`src/rtl/rr_thermo_arbiter.sv`:
```
// Round-robin, burst-locking arbiter: one downstream channel shared by NUM_REQ requesters.
// The grant is held from the first beat until the owner's last beat or the beat cap.
module rr_thermo_arbiter #(
  parameter int unsigned NUM_REQ   = 4,
  parameter int unsigned MAX_BEATS = 16,
  parameter int unsigned CNT_W     = (MAX_BEATS > 0) ? $clog2(MAX_BEATS + 1) : 1
) (
  input  logic                       clk,
  input  logic                       rst_n,
  input  logic [NUM_REQ-1:0]         req,
  input  logic [NUM_REQ-1:0]         req_last,
  input  logic                       out_ready,
  output logic [NUM_REQ-1:0]         grant,
  output logic                       grant_valid,
  output logic [$clog2(NUM_REQ)-1:0] grant_idx,
  output logic                       xfer,
  output logic                       proto_err
);

  localparam int unsigned IdxW = $clog2(NUM_REQ);

  typedef enum logic [0:0] {StIdle, StLocked} state_e;

  state_e             st_q, st_d;
  logic [NUM_REQ-1:0] grant_q, grant_d;
  logic [NUM_REQ-1:0] last_q, last_d;
  logic [CNT_W-1:0]   cnt_q, cnt_d;
  logic               err_q, err_d;

  logic [NUM_REQ-1:0] ptr, hi_mask, masked, cand, winner;
  logic               owner_req, cap_hit, rel;

  // Prefix-OR: every bit at and above the lowest set bit.
  function automatic logic [NUM_REQ-1:0] thermo(input logic [NUM_REQ-1:0] x);
    logic [NUM_REQ-1:0] t;
    t[0] = x[0];
    for (int i = 1; i < NUM_REQ; i++) begin
      t[i] = t[i-1] | x[i];
    end
    return t;
  endfunction

  assign grant       = grant_q;
  assign grant_valid = |grant_q;
  assign proto_err   = err_q;
  assign owner_req   = |(req & grant_q);
  assign xfer        = grant_valid & out_ready & owner_req;

  always_comb begin
    grant_idx = '0;
    for (int i = 0; i < NUM_REQ; i++) begin
      if (grant_q[i]) grant_idx = grant_idx | IdxW'(i);
    end
  end

  always_comb begin
    cap_hit = (MAX_BEATS != 0) && (cnt_q == CNT_W'(MAX_BEATS - 1));
    rel     = xfer & ((|(req_last & grant_q)) | cap_hit);
    // On release the pointer moves to the current owner before re-arbitrating.
    ptr     = rel ? grant_q : last_q;
    hi_mask = thermo(ptr << 1);
    masked  = req & hi_mask;
    cand    = (|masked) ? masked : req;
    winner  = cand & ~(thermo(cand) << 1);
  end

  always_comb begin
    st_d    = st_q;
    grant_d = grant_q;
    last_d  = last_q;
    cnt_d   = cnt_q;
    err_d   = err_q;
    case (st_q)
      StIdle: begin
        if (|req) begin
          grant_d = winner;
          st_d    = StLocked;
          cnt_d   = '0;
        end
      end
      StLocked: begin
        if (!owner_req) err_d = 1'b1;
        if (rel) begin
          last_d = grant_q;
          cnt_d  = '0;
          if (|req) begin
            grant_d = winner;
          end else begin
            grant_d = '0;
            st_d    = StIdle;
          end
        end else if (xfer) begin
          cnt_d = cnt_q + 1'b1;
        end
      end
      default: begin
        st_d    = StIdle;
        grant_d = '0;
      end
    endcase
  end

  always_ff @(posedge clk) begin
    if (!rst_n) begin
      st_q    <= StIdle;
      grant_q <= '0;
      last_q  <= {1'b1, {(NUM_REQ-1){1'b0}}};
      cnt_q   <= '0;
      err_q   <= 1'b0;
    end else begin
      st_q    <= st_d;
      grant_q <= grant_d;
      last_q  <= last_d;
      cnt_q   <= cnt_d;
      err_q   <= err_d;
    end
  end

  grant_onehot: assert property (@(posedge clk) disable iff (!rst_n) $onehot0(grant_q));

endmodule

```
`config.mk`:
```
export PLATFORM = asap7
export DESIGN_NAME = rr_thermo_arbiter
export DESIGN_NICKNAME = d
export VERILOG_FILES = /design/src/rtl/rr_thermo_arbiter.sv
export SDC_FILE = /design/constraint.sdc
export NUM_CORES = 1
export LEC_CHECK = 0
export ABC_AREA = 1
export BUFFER_PORTS_ARGS = -buffer_cell BUFx2_ASAP7_75t_R
export CAP_MARGIN = 15
export CORE_ASPECT_RATIO = 0.6
export CORE_MARGIN = 2.5
export CORE_UTILIZATION = 40
export CORNER = WC
export CTS_CLUSTER_SIZE = 25
export DETAILED_ROUTE_END_ITERATION = 8
export PLACE_DENSITY = 0.68
export SYNTH_ARGS = -nofsm -noshare
export SYNTH_HDL_FRONTEND = slang
export SYNTH_SLANG_ARGS = --single-unit
```
`constraint.sdc`:
```
# times in ps, capacitances in fF
create_clock -name clk -period 1313 [get_ports clk]
set_input_delay 131.3 -clock clk [delete_from_list [all_inputs] [get_ports clk]]
set_output_delay 131.3 -clock clk [all_outputs]
set_load 2 [all_outputs]
```
# == Word level (Yosys, flattened, before mapping) ==
# Index checks and enable logic that the tools add are counted.
# totals
output_inout_bits,9
elab_cells,49
in_bits,11
ff_bits,14
# op_classes
mux,16
n_eq_ne,4
addsub,1
bitwise,15
reduce_logical,8
# op_table
operator,n
4-bit OR reduction,5
4-bit bitwise AND,4
4-bit 2-to-1 mux,4
5-bit 2-to-1 mux,3
5-bit case mux with 2 select lines,1
4-bit case mux with 2 select lines,1
2-bit AND reduction,3
"5-bit by 1-bit adder with 5-bit output, second input constant",1
"5-bit by 4-bit == test with 1-bit output, second input constant",1
1-bit OR,5
2-bit 2-to-1 mux,2
4-bit NOT,1
1-bit bitwise AND,3
1-bit 2-to-1 mux,3
3-bit 2-to-1 mux,1
"3-bit by 2-bit != test with 1-bit output, second input constant",1
"2-bit by 1-bit != test with 1-bit output, second input constant",1
"2-bit != test, second input constant",1
1-bit NOT,2
1-bit case mux with 2 select lines,1

# == Logic depth before layout (Yosys ltp) ==
# Gate-level depths: netlist (run 1).
# depth
word_depth,17
depth_mapped,13
depth_no_buf,13

# == Worst setup path before layout (run 1) ==
# No wires, ideal clock.
# synth_timing
kind,register to register
from,reg grant_q[1] (netlist: grant[1])
to,reg grant_q[0] (netlist: grant[0])
path_stages_with_launch,12
setup_ps,27.6
arrival_time_ps,452.6
path_buffers,0
required_ps,1285.4
synth_period_minus_slack_ps,480.2
slack_ps,832.8
path_cell_list,DFFHQNx1 > INVx5 > AOI22x1 > NAND2x2 > NAND2x2 > OAI21x1 > NAND3x1 > NAND2x2 > AOI21x1 > NAND2x2 > NAND2x2 > AND2x4
# synth_between
elab_chain_len,14
elab_cells_between_ends,22
classes_between,eq/ne (1); mux (6); bitwise (10); reduce/logical (5)
# synth_lines
element,line_no,rtl
"start, declared",25,"logic [NUM_REQ-1:0] grant_q, grant_d;"
"start signal, assigned",112,grant_q <= grant_d;
4-bit OR reduction (tied with other cells),44,assign grant_valid = |grant_q;
1-bit bitwise AND (tied with other cells),47,assign xfer = grant_valid & out_ready & owner_req;
1-bit bitwise AND or 1-bit OR (tied branches),"47, 58",
1-bit bitwise AND,58,rel = xfer & ((|(req_last & grant_q)) | cap_hit);
3-bit 2-to-1 mux,60,ptr = rel ? grant_q : last_q;
1-bit OR (2 in a row),38,t[i] = t[i-1] | x[i];
4-bit bitwise AND,62,masked = req & hi_mask;
4-bit OR reduction,63,cand = (|masked) ? masked : req;
4-bit 2-to-1 mux,63,
4-bit bitwise AND,64,winner = cand & ~(thermo(cand) << 1);
4-bit 2-to-1 mux,86,if (|req) begin
4-bit 2-to-1 mux,83,if (rel) begin
4-bit case mux with 2 select lines,73,case (st_q)
# Several ways; a longest one is shown, not always the timed one. The select of a mux whose other input is x is not followed.
# A chain may end at the register's enable or synchronous reset.

# == Worst setup path in the final report (run 1) ==
# Same ends and word-level chain as after synthesis.

==> results of run 1 <==
## worst max-delay path, cell delays in order, from the launching register on
cell	delay, ps
DFFHQNx1_ASAP7_75t_R	124
INVx5_ASAP7_75t_R	33
AOI22x1_ASAP7_75t_R	41
NAND2x2_ASAP7_75t_R	27
NAND2x2_ASAP7_75t_R	41
OAI21x1_ASAP7_75t_R	39
NAND3x1_ASAP7_75t_R	44
NAND2x2_ASAP7_75t_R	23
AOI21x1_ASAP7_75t_R	36
NAND2x2_ASAP7_75t_R	26
NAND2x2_ASAP7_75t_R	27
AND2x4_ASAP7_75t_R	34
## final cells by class
class	instances	area, um^2	area share
multi-input cells	95	10.8	0.582
well taps	34	0.991	0.0532
repair buffers	19	1.39	0.0743
clock buffers	3	0.219	0.0117
flip-flops and latches	14	4.08	0.219
inverters	21	1.12	0.0602
## registers in the layout (all words and copies together), names as in the netlist
signal / cells
last_q: 3
proto_err: 1
cnt_q: 5
st_q: 1
grant: 4
## cell usage in the layout (no fill, tap or decap)
cell type             count
AND3x1_ASAP7_75t_R        4
NOR2x2_ASAP7_75t_R        2
AND5x1_ASAP7_75t_R        1
NAND3x1_ASAP7_75t_R      10
NAND2x1_ASAP7_75t_R      20
AO21x1_ASAP7_75t_R        5
INVx1_ASAP7_75t_R        15
OA21x2_ASAP7_75t_R        7
BUFx2_ASAP7_75t_R        22
INVx5_ASAP7_75t_R         2
NAND2x2_ASAP7_75t_R       9
INVx2_ASAP7_75t_R         2
AOI21x1_ASAP7_75t_R       7
OR3x1_ASAP7_75t_R         2
INVx3_ASAP7_75t_R         2
NOR2x1_ASAP7_75t_R        9
XOR2x2_ASAP7_75t_R        1
AOI22x1_ASAP7_75t_R       4
AND2x4_ASAP7_75t_R        1
DFFHQNx1_ASAP7_75t_R     14
NOR3x1_ASAP7_75t_R        2
OAI21x1_ASAP7_75t_R      11
## power groups by stage
stage                      clock [W]  sequential, W  combinational [W]
final                     0.00000483      0.0000112         0.00000896
after global routing      0.00000528      0.0000112         0.00000949
after detailed placement           0      0.0000116         0.00000900
after floorplan                    0      0.0000115         0.00000702
after CTS                 0.00000495      0.0000112         0.00000902
after global placement             0      0.0000116         0.00000894
## routing by layer
layer | part of all wire | vias to the layer above
M7 | 0 | -
M6 | 0 | 0
M5 | 0.083 | 0
M4 | 0.10 | 19
M3 | 0.38 | 72
M2 | 0.43 | 579
M1 | - | 472
## metrics by stage
stage | hold slack [ps] | cell area [um^2] | setup WS (ps) | power, W | utilization
3_5_place_dp | 80.3 | 18.4 | 781 | 0.0000206 | 0.492
5_1_grt | 83.4 | 18.6 | 783 | 0.0000260 | 0.498
3_3_place_gp | 78.4 | 18.4 | 784 | 0.0000205 | 0.492
2_1_floorplan | 77.1 | 16.2 | 833 | 0.0000185 | -
4_1_cts | 80.0 | 18.6 | 802 | 0.0000252 | 0.498
6_report | 79.5 | 18.6 | 800 | 0.0000250 | 0.498
## cell families after synthesis
kind of cell | synth area share
buffers and inverters | 0.0783
XOR/XNOR | 0.00990
flip-flops | 0.252
AND/OR/NAND/NOR | 0.423
AO/OA/AOI/OAI | 0.237
## path summary, 6_finish.rpt
check	startpoint	endpoint
worst max-delay path	grant[1]	grant[0]
worst min-delay path	cnt_q[1]	cnt_q[1]
worst max register to register	grant[1]	grant[0]
worst min register to register	cnt_q[1]	cnt_q[1]
==> Flow_metrics.wiki, run 1 <==
{| class="wikitable"
! Metric !! Value
|-
| Effective utilization at floorplan || 0.433
|-
| Leakage || just over 200 nW
|-
| Sink Count || 14
|-
| Count of cells along the worst register-to-register path || 11
|-
| 1st-pass router iterations || 4
|-
| Sum of negative setup slack || 0 ps
|-
| Switching share of power || 0.364
|-
| Number of placed I/O pins || 20
|-
| Crit path arrival time || between 500 and 600 ps
|-
| DR DRC count || 0
|-
| Number of port buffers || 19
|-
| Clock share of power || 0.193
|-
| Layout fillers || 185
|-
| Total inserted antenna cells || 0
|-
| Number of nets with antenna violations after detailed routing || 0
|-
| Congestion Overflow GR || 0
|-
| Seq pwr share || 0.448
|-
| Period minus WS final || around 500 ps
|-
| Global-route track usage on M2 || 0.0791
|-
| Global-route wire length before repair || between 500 and 600 um
|-
| Portion of synthesized cell area occupied by the leading cell type || 0.252
|-
| M4 Usage GRT || 0.0190
|-
| Nets || 165
|-
| Cts bufs inserted || 3
|-
| Design internal power || roughly 0.000016 W
|-
| Crit path kind || flip-flop to flip-flop
|-
| Dominant register cell in the synthesized netlist || DFFHQNx1_ASAP7_75t_R
|-
| Most common cell in the synthesized netlist || NAND2x1_ASAP7_75t_R
|-
| Outcome || completed
|-
| Number of buffers on the longest clock path || 2
|-
| Tightest Pin Transition || 108 ps
|-
| Synthesized netlist cell count || approximately 130
|-
| Ratio of cells with drive above 1 in the final layout || 0.316
|-
| Max cap viols || 0
|-
| Cts hold-fix bufs || 0
|-
| Unique masters post-synth || 22
|-
| Internal reg-to-reg setup slack || ~800 ps
|-
| Gate power share || 0.359
|-
| Final routed wirelength across all metal layers || 338 um
|-
| Sequential element share of the synthesized area || 0.252
|-
| Root cell of the clock tree || BUFx2_ASAP7_75t_R
|-
| Die Outline Area || around 130 um^2
|-
| CTS tree || done
|-
| Total instance count after detailed placement || ~180
|-
| Via/cell ratio || 6.14
|-
| Critical Path Fanout Max || 7
|-
| GRT Max-Usage Layer || M2
|-
| Average wire per cell in the routed design || between 1.5 and 2 um
|-
| Cts repair resizes || 0
|-
| CTS clk-pin slew, worst paths || between 30 and 40 ps
|-
| Clock Skews || a little under 6 ps
|-
| Power Dens Cells || between 1000 and 1500 nW/um^2
|-
| Worst Hold Path Cells || 1
|-
| H-tree level count || 1
|-
| DP HPWL || approximately 300 um
|-
| Number of rows in the core area || 17
|-
| M4 wire length || ~35 um
|-
| Post-Syn Nets || about 140
|-
| Routability cong. || ~0.56
|-
| Pins over their slew limit || 0
|-
| Pin count of the biggest net entering global routing || 8
|-
| Synth cell count leaders || 20 x NAND2x1_ASAP7_75t_R, 15 x INVx1_ASAP7_75t_R, 14 x DFFHQNx1_ASAP7_75t_R
|-
| Mean post-synth cell area || roughly 0.12 um^2
|-
| Hold Violations, Final || 0
|-
| Most area-hungry cell type in the Yosys netlist || DFFHQNx1_ASAP7_75t_R
|-
| GR Layer Usage M3 || 0.0464
|-
| Max Fclk || roughly 1.9 GHz
|-
| Maximum ir drop on the vdd rail || about 390 uV
|-
| Via count || 1142
|-
| Total routing usage reported by global routing || 0.0324
|-
| Kind of start point of the critical path || flip-flop
|-
| Number of violations reported at the end of detailed-routing iteration 0 || 14
|-
| Wl on M2 || between 100 and 150 um
|-
| Post-synthesis async set-or-reset flop share || 0
|-
| RSZ-0062 raised after global routing || no
|-
| Final Setup Violations || 0
|-
| Critical Path RT || 1362 ps
|-
| CP Capture Type || flip-flop
|-
| Area delta synth->final || 15.1%
|-
| Insertion delay to the later sink of the worst-skew pair || 62 ps
|-
| Post-CTS setup-driven buffer insertion count || 0
|-
| Routed length on M3 || between 100 and 150 um
|-
| Syn. warnings || 1
|-
| Cell Area, Synth || between 15 and 20 um^2
|-
| FF+latch count, synth || 14
|-
| Placeable Area || 37.4 um^2
|-
| Switching component of the power || 0.00000909 W
|-
| Worst slew margin || 0.663
|-
| Height of the die || 9.93 um
|-
| Die width || 13.2 um
|-
| Vias in the first global route || 1126
|-
| Worst hold path type || flip-flop to flip-flop
|-
| Final non-filler cell total || ~190
|-
| Period utilisation layout || 0.391
|-
| Top cells by area in the synthesized netlist || DFFHQNx1_ASAP7_75t_R 25%, NAND2x1_ASAP7_75t_R 11%, NAND3x1_ASAP7_75t_R 9.9%
|}
Note: power is estimated with default switching activity, not from simulation.
==> run 2, diff against run 1 <==
--- a/config.mk
+++ b/config.mk
@@ -5,7 +5,7 @@
 export SDC_FILE = /design/constraint.sdc
 export NUM_CORES = 1
 export LEC_CHECK = 0
-export ABC_AREA = 1
+export ABC_AREA = 0
 export BUFFER_PORTS_ARGS = -buffer_cell BUFx2_ASAP7_75t_R
 export CAP_MARGIN = 15
 export CORE_ASPECT_RATIO = 0.6
@@ -14,7 +14,7 @@
 export CORNER = WC
 export CTS_CLUSTER_SIZE = 25
 export DETAILED_ROUTE_END_ITERATION = 8
-export PLACE_DENSITY = 0.68
+export PLACE_DENSITY = 0.69
 export SYNTH_ARGS = -nofsm -noshare
 export SYNTH_HDL_FRONTEND = slang
 export SYNTH_SLANG_ARGS = --single-unit
==> constraint.sdc (replaced) <==
# times in ps, capacitances in fF
create_clock -name clk -period 525 [get_ports clk]
set_input_delay 52.5 -clock clk [delete_from_list [all_inputs] [get_ports clk]]
set_output_delay 52.5 -clock clk [all_outputs]
set_load 2 [all_outputs]
==> run 2 against run 1 <==
First-iteration DRC count grew to 3.9 times the previous value. Largest power group unchanged. Sequential share of layout area is 3.7 points higher. Setup slack got worse by 750 ps.
==> Flow_metrics.wiki, run 2 <==
{| class="wikitable"
! Metric !! Value
|-
| Mean post-synth cell area || roughly 0.12 um^2
|-
| Number of buffers on the longest clock path || 2
|-
| H-tree level count || 1
|-
| Vias in the first global route || roughly 980
|-
| Ratio of cells with drive above 1 in the final layout || 0.410
|-
| Critical Path Fanout Max || 9
|-
| Insertion delay to the later sink of the worst-skew pair || between 60 and 70 ps
|-
| Clock share of power || 0.289
|-
| DR DRC count || 0
|-
| Number of nets with antenna violations after detailed routing || 0
|-
| Max Fclk || ~2.1 GHz
|-
| Post-synthesis async set-or-reset flop share || 0
|-
| Cts repair resizes || 0
|-
| Number of violations reported at the end of detailed-routing iteration 0 || 54
|-
| Area delta synth->final || 14.0%
|-
| Outcome || completed
|-
| Effective utilization at floorplan || 0.428
|-
| Number of placed I/O pins || 20
|-
| Congestion Overflow GR || 0
|-
| RSZ-0062 raised after global routing || no
|-
| Placeable Area || approximately 33 um^2
|-
| Critical Path RT || 571 ps
|-
| Sink Count || 14
|-
| CP cell instances || INVx2 -> AOI22x1 -> AO21x1 -> INVx4 -> AO21x1 -> NAND2x1 -> AND2x2 -> OA211x2
|-
| Seq pwr share || 0.476
|-
| Final routed wirelength across all metal layers || 331 um
|-
| Max cap viols || 0
|-
| Sequential element share of the synthesized area || 0.292
|-
| Crit path max-delay family || compound AO/OA/AOI/OAI gates
|-
| CTS clk-pin slew, worst paths || approximately 43 ps
|-
| Post-Syn Nets || 129
|-
| Die Outline Area || about 120 um^2
|-
| Number of rows in the core area || 16
|-
| Cts bufs inserted || 3
|-
| Via/cell ratio || slightly below 7
|-
| Cts hold-fix bufs || 0
|-
| CP Capture Type || flip-flop
|-
| Unique masters post-synth || 33
|-
| Top cells by area in the synthesized netlist || DFFHQNx1_ASAP7_75t_R 29%, AO21x1_ASAP7_75t_R 6.9%, NAND2x1_ASAP7_75t_R 5.6%
|-
| Switching component of the power || approximately 0.000016 W
|-
| Worst Slack Setup Final || between 50 and 60 ps
|-
| Post-CTS setup-driven buffer insertion count || 0
|-
| CTS tree || done
|-
| Portion of synthesized cell area occupied by the leading cell type || 0.292
|-
| Slowest stage delay, CP || 104 ps
|-
| Clock Skews || 4.63 ps
|-
| Internal reg-to-reg setup slack || slightly above 50 ps
|-
| Gate power share || 0.234
|-
| Pin count of the biggest net entering global routing || 12
|-
| Design internal power || ~0.000038 W
|-
| Kind of start point of the critical path || flip-flop
|-
| Power Dens Cells || about 3500 nW/um^2
|-
| Total buffers and inverters traversed by the critical path || 2
|-
| Switching share of power || 0.298
|-
| Maximum ir drop on the vdd rail || about 860 uV
|-
| Leading cell types in the layout, fill and taps excluded || 25 x BUFx2_ASAP7_75t_R, 14 x INVx1_ASAP7_75t_R, 14 x DFFHQNx1_ASAP7_75t_R, 11 x AO21x1_ASAP7_75t_R, 9 x NAND2x1_ASAP7_75t_R
|-
| Period minus WS final || ~470 ps
|-
| Number of port buffers || 19
|-
| Height of the die || 9.58 um
|-
| Crit path arrival time || between 500 and 600 ps
|-
| Cell Area, Synth || around 14 um^2
|-
| Leakage || ~210 nW
|-
| CP max-delay cell || DFFHQNx1_ASAP7_75t_R
|-
| Total routing usage reported by global routing || 0.0326
|-
| Leading cell type in the layout, fill and taps excluded || BUFx2_ASAP7_75t_R
|-
| Final Setup Violations || 0
|-
| Pins over their slew limit || 0
|-
| Tightest Pin Transition || ~100 ps
|-
| DP HPWL || roughly 270 um
|-
| Number of flip-flops under the largest register name || 5
|-
| Synth cell count leaders || 14 x DFFHQNx1_ASAP7_75t_R, 14 x INVx1_ASAP7_75t_R, 11 x AO21x1_ASAP7_75t_R
|-
| Total inserted antenna cells || 0
|-
| Period utilisation layout || 0.903
|-
| Syn. warnings || 1
|-
| Largest register by flop count || cnt_q
|-
| Die width || ~13 um
|-
| Worst slack at placement || 59.9 ps
|-
| Via count || approximately 1100
|-
| Nets || roughly 150
|-
| Worst slew margin || 0.678
|-
| Crit path kind || flip-flop to flip-flop
|-
| Hold Violations, Final || 0
|-
| Sum of negative setup slack || 0 ps
|-
| Average wire per cell in the routed design || around 2.0 um
|-
| Global-route wire length before repair || 506 um
|-
| Synthesized netlist cell count || 118
|-
| Most area-hungry cell type in the Yosys netlist || DFFHQNx1_ASAP7_75t_R
|-
| Routability cong. || between 0.5 and 0.6
|-
| Root cell of the clock tree || BUFx2_ASAP7_75t_R
|-
| Critical Path Most Common Cell || AO21x1_ASAP7_75t_R
|-
| Worst hold path type || primary input to flip-flop
|-
| Layout fillers || around 170
|-
| FF+latch count, synth || 14
|-
| 1st-pass router iterations || 2
|-
| Dominant register cell in the synthesized netlist || DFFHQNx1_ASAP7_75t_R
|}
==> run 2: changes by cell type in the layout (fill, tap and decap cells not counted), moves of 7 or more <==
cell / change
NAND2x1_ASAP7_75t_R: -11
NAND3x1_ASAP7_75t_R: -10
NOR2x1_ASAP7_75t_R: -7
NAND2x2_ASAP7_75t_R: -9
==> run 2: area by class of cell <==
class,count,area (um^2),share of cell area
well taps,32,0.933,0.0586
multi-input cells,75,7.93,0.498
repair buffers,22,1.60,0.101
inverters,19,1.04,0.0650
clock buffers,4,0.335,0.0211
flip-flops and latches,14,4.08,0.256
==> run 2: cell families after synthesis <==
logic type	synth area share
DFF	0.292
and+or+nand+nor	0.228
buffers and inverters	0.140
AOI/OAI and AO/OA	0.340
==> run 2: power groups by stage <==
stage | combinational (W) | sequential (W) | clock, W
floorplan | 0.00000981 | 0.0000272 | 0
CTS | 0.0000129 | 0.0000262 | 0.0000159
global route | 0.0000134 | 0.0000262 | 0.0000167
detailed placement | 0.0000128 | 0.0000273 | 0
global placement | 0.0000128 | 0.0000272 | 0
finish | 0.0000129 | 0.0000262 | 0.0000159
==> run 2: layer usage <==
layer / share of wire / wire, um / track usage
M6: 0 / 0 / 0
M5: 0.042 / 14 / 0.0119
M2: 0.44 / 145 / 0.0834
M7: 0 / 0 / 0
M4: 0.11 / 38 / 0.00999
M3: 0.40 / 132 / 0.0534
==> run 2: metrics by stage <==
step           area [um^2]  hold slack (ps)  power (W)  cells  utilization
3_3_place_gp          15.6             97.6  0.0000401    162        0.477
6_report              15.9             34.3  0.0000551    166        0.488
4_1_cts               15.9             34.6  0.0000550    166        0.488
5_1_grt               15.9             34.1  0.0000564    166        0.488
2_1_floorplan         14.0             96.0  0.0000370    118            -
3_5_place_dp          15.6             97.8  0.0000401    162        0.477
==> run 2: worst paths after layout <==
check | start | endpoint | cells after the start
worst max-delay path | grant[0] | cnt_q[1] | 8
worst min-delay path | rst_n | proto_err | 2
worst max register to register | grant[0] | cnt_q[1] | 8
worst min register to register | cnt_q[4] | cnt_q[4] | 2
==> run 3, diff against run 2 <==
--- a/config.mk
+++ b/config.mk
@@ -8,13 +8,12 @@
 export ABC_AREA = 0
 export BUFFER_PORTS_ARGS = -buffer_cell BUFx2_ASAP7_75t_R
 export CAP_MARGIN = 15
-export CORE_ASPECT_RATIO = 0.6
 export CORE_MARGIN = 2.5
-export CORE_UTILIZATION = 40
+export CORE_UTILIZATION = 55
 export CORNER = WC
 export CTS_CLUSTER_SIZE = 25
 export DETAILED_ROUTE_END_ITERATION = 8
-export PLACE_DENSITY = 0.69
+export PLACE_DENSITY = 0.9
 export SYNTH_ARGS = -nofsm -noshare
 export SYNTH_HDL_FRONTEND = slang
 export SYNTH_SLANG_ARGS = --single-unit
==> run 3 against run 2 <==
Critical path depth unchanged. Clock power decreased by 3%. Die area decreased by 17%. Total power decreased by 1.1%. First-iteration DRC count decreased by 44%. Utilization increased by 21 points. Combinational power about the same. Clock skew decreased by 0.081 ps. Final cell count increased by 0.60%. Count of clock-buffer cells in the layout unchanged. Non-clock buffer count decreased by 1. Design area about the same.
==> Flow_metrics.wiki, run 3 (synthesis gave the netlist of run 2 again) <==
{| class="wikitable"
! Metric !! Value
|-
| Pin count of the biggest net entering global routing || 12
|-
| Largest register by flop count || cnt_q
|-
| Layout fillers || 136
|-
| Area delta synth->final || 13.9%
|-
| Number of violations reported at the end of detailed-routing iteration 0 || 30
|-
| Cts hold-fix bufs || 0
|-
| Cts repair resizes || 0
|-
| 1st-pass router iterations || 4
|-
| Crit path kind || flip-flop to flip-flop
|-
| Period minus WS final || ~480 ps
|-
| Post-CTS setup-driven buffer insertion count || 0
|-
| Period utilisation layout || 0.921
|-
| Outcome || completed
|-
| CTS tree || done
|-
| Max cap viols || 0
|-
| Leading cell types in the layout, fill and taps excluded || 24 x BUFx2_ASAP7_75t_R, 14 x INVx1_ASAP7_75t_R, 14 x DFFHQNx1_ASAP7_75t_R, 11 x AO21x1_ASAP7_75t_R, 9 x NAND2x1_ASAP7_75t_R
|-
| Root cell of the clock tree || BUFx2_ASAP7_75t_R
|-
| Effective utilization at floorplan || 0.613
|-
| Leading cell type in the layout, fill and taps excluded || BUFx2_ASAP7_75t_R
|-
| Via count || ~1100
|-
| Beginning of the worst register-to-register path || grant[2]
|-
| Power Dens Cells || around 3400 nW/um^2
|-
| Final Setup Violations || 0
|-
| Share of the core filled with cells || 0.698
|-
| Hold Violations, Final || 0
|-
| Nets || ~150
|-
| Die width || around 10 um
|-
| Insertion delay to the later sink of the worst-skew pair || 63 ps
|-
| Number of nets with antenna violations after detailed routing || 0
|-
| Total inserted antenna cells || 0
|-
| Placeable Area || between 20 and 25 um^2
|-
| Height of the die || 10.0 um
|-
| Internal reg-to-reg setup slack || 41 ps
|-
| Number of flip-flops under the largest register name || 5
|-
| Routability cong. || slightly above 0.5
|-
| DP HPWL || around 260 um
|-
| Total routing usage reported by global routing || 0.0384
|-
| Setup crit start || grant[2]
|-
| Average wire per cell in the routed design || about 1.9 um
|-
| Sink Count || 14
|-
| Critical Path Fanout Max || 9
|-
| Number of rows in the core area || 17
|-
| Number of port buffers || 19
|-
| Cts bufs inserted || 3
|-
| Combined flip-flop and latch cell area || between 4 and 5 um^2
|-
| Area of the multi-input gates || 7.93 um^2
|-
| Via/cell ratio || roughly 6.9
|-
| Critical Path RT || between 500 and 600 ps
|-
| CP Capture Type || flip-flop
|-
| Global-route wire length before repair || about 500 um
|-
| Clock Skews || around 4.5 ps
|-
| Die Outline Area || 101 um^2
|-
| Number of placed I/O pins || 20
|-
| Crit path arrival time || 527 ps
|-
| Worst hold path type || primary input to flip-flop
|-
| Leakage || between 200 and 250 nW
|-
| Congestion Overflow GR || 0
|-
| Number of buffers on the longest clock path || 2
|-
| Pins over their slew limit || 0
|-
| H-tree level count || 1
|-
| Maximum ir drop on the vdd rail || approximately 1300 uV
|-
| Worst slew margin || 0.637
|-
| Max Fclk || a little over 2 GHz
|-
| CTS clk-pin slew, worst paths || 41 ps
|-
| Ratio of cells with drive above 1 in the final layout || 0.406
|-
| RSZ-0062 raised after global routing || no
|-
| Launch point of the worst hold path || rst_n
|-
| Tightest Pin Transition || about 120 ps
|-
| Final routed wirelength across all metal layers || just over 300 um
|-
| Vias in the first global route || 1045
|-
| Sum of negative setup slack || 0 ps
|-
| Kind of start point of the critical path || flip-flop
|-
| DR DRC count || 0
|}
==> run 3: cell count changes in the layout (fill, tap and decap cells not counted) <==
cell and change:
BUFx2_ASAP7_75t_R -1
==> run 3: layer usage <==
metal / wire [um] / GRT usage / share of wire / up-vias
M7: 0 / 0 / 0 / -
M6: 0 / 0 / 0 / 0
M5: 4 / 0.00693 / 0.013 / 0
M4: 54 / 0.0262 / 0.17 / 14
M3: 144 / 0.0749 / 0.46 / 85
M2: 107 / 0.0785 / 0.34 / 607
M1: - / - / - / 440
==> run 3: cell type report <==
class | count | area share
clock buffer | 4 | 0.0211
multi-input combinational | 75 | 0.499
tap | 34 | 0.0623
inverter | 19 | 0.0651
sequential | 14 | 0.257
timing repair buffer | 21 | 0.0962
==> run 3: through the flow <==
stage	total power (W)	area, um^2	setup slack (ps)	std cells	hold slack, ps
after global placement	0.0000397	15.6	62.7	163	98.7
after detailed placement	0.0000399	15.6	51.3	163	99.0
after global routing	0.0000559	15.9	22.5	167	34.0
final	0.0000544	15.9	41.3	167	35.6
after CTS	0.0000544	15.9	44.6	167	34.5
after floorplan	0.0000370	14.0	50.9	118	96.0
==> run 3: path summary, 6_finish.rpt <==
kind / end / depth (start not counted)
min: proto_err / 2
max reg2reg: cnt_q[1] / 8
min reg2reg: cnt_q[4] / 2
max: cnt_q[1] / 8
==> run 3: critical path, stage by stage, from the launching register on <==
cell	delay [ps]
DFFHQNx1_ASAP7_75t_R	130
INVx6_ASAP7_75t_R	26
AOI22x1_ASAP7_75t_R	28
AO21x1_ASAP7_75t_R	70
INVx4_ASAP7_75t_R	35
AO21x1_ASAP7_75t_R	53
NAND2x1_ASAP7_75t_R	33
AND2x2_ASAP7_75t_R	45
OA211x2_ASAP7_75t_R	41
==> run 3: power breakdown <==
part / total [W] / switching, W / internal (W)
Clock: 0.0000154 / 0.00000814 / 0.00000726
Sequential: 0.0000263 / 0.000000785 / 0.0000255
Combinational: 0.0000127 / 0.00000690 / 0.00000560
Total: 0.0000544 / 0.0000158 / 0.0000384
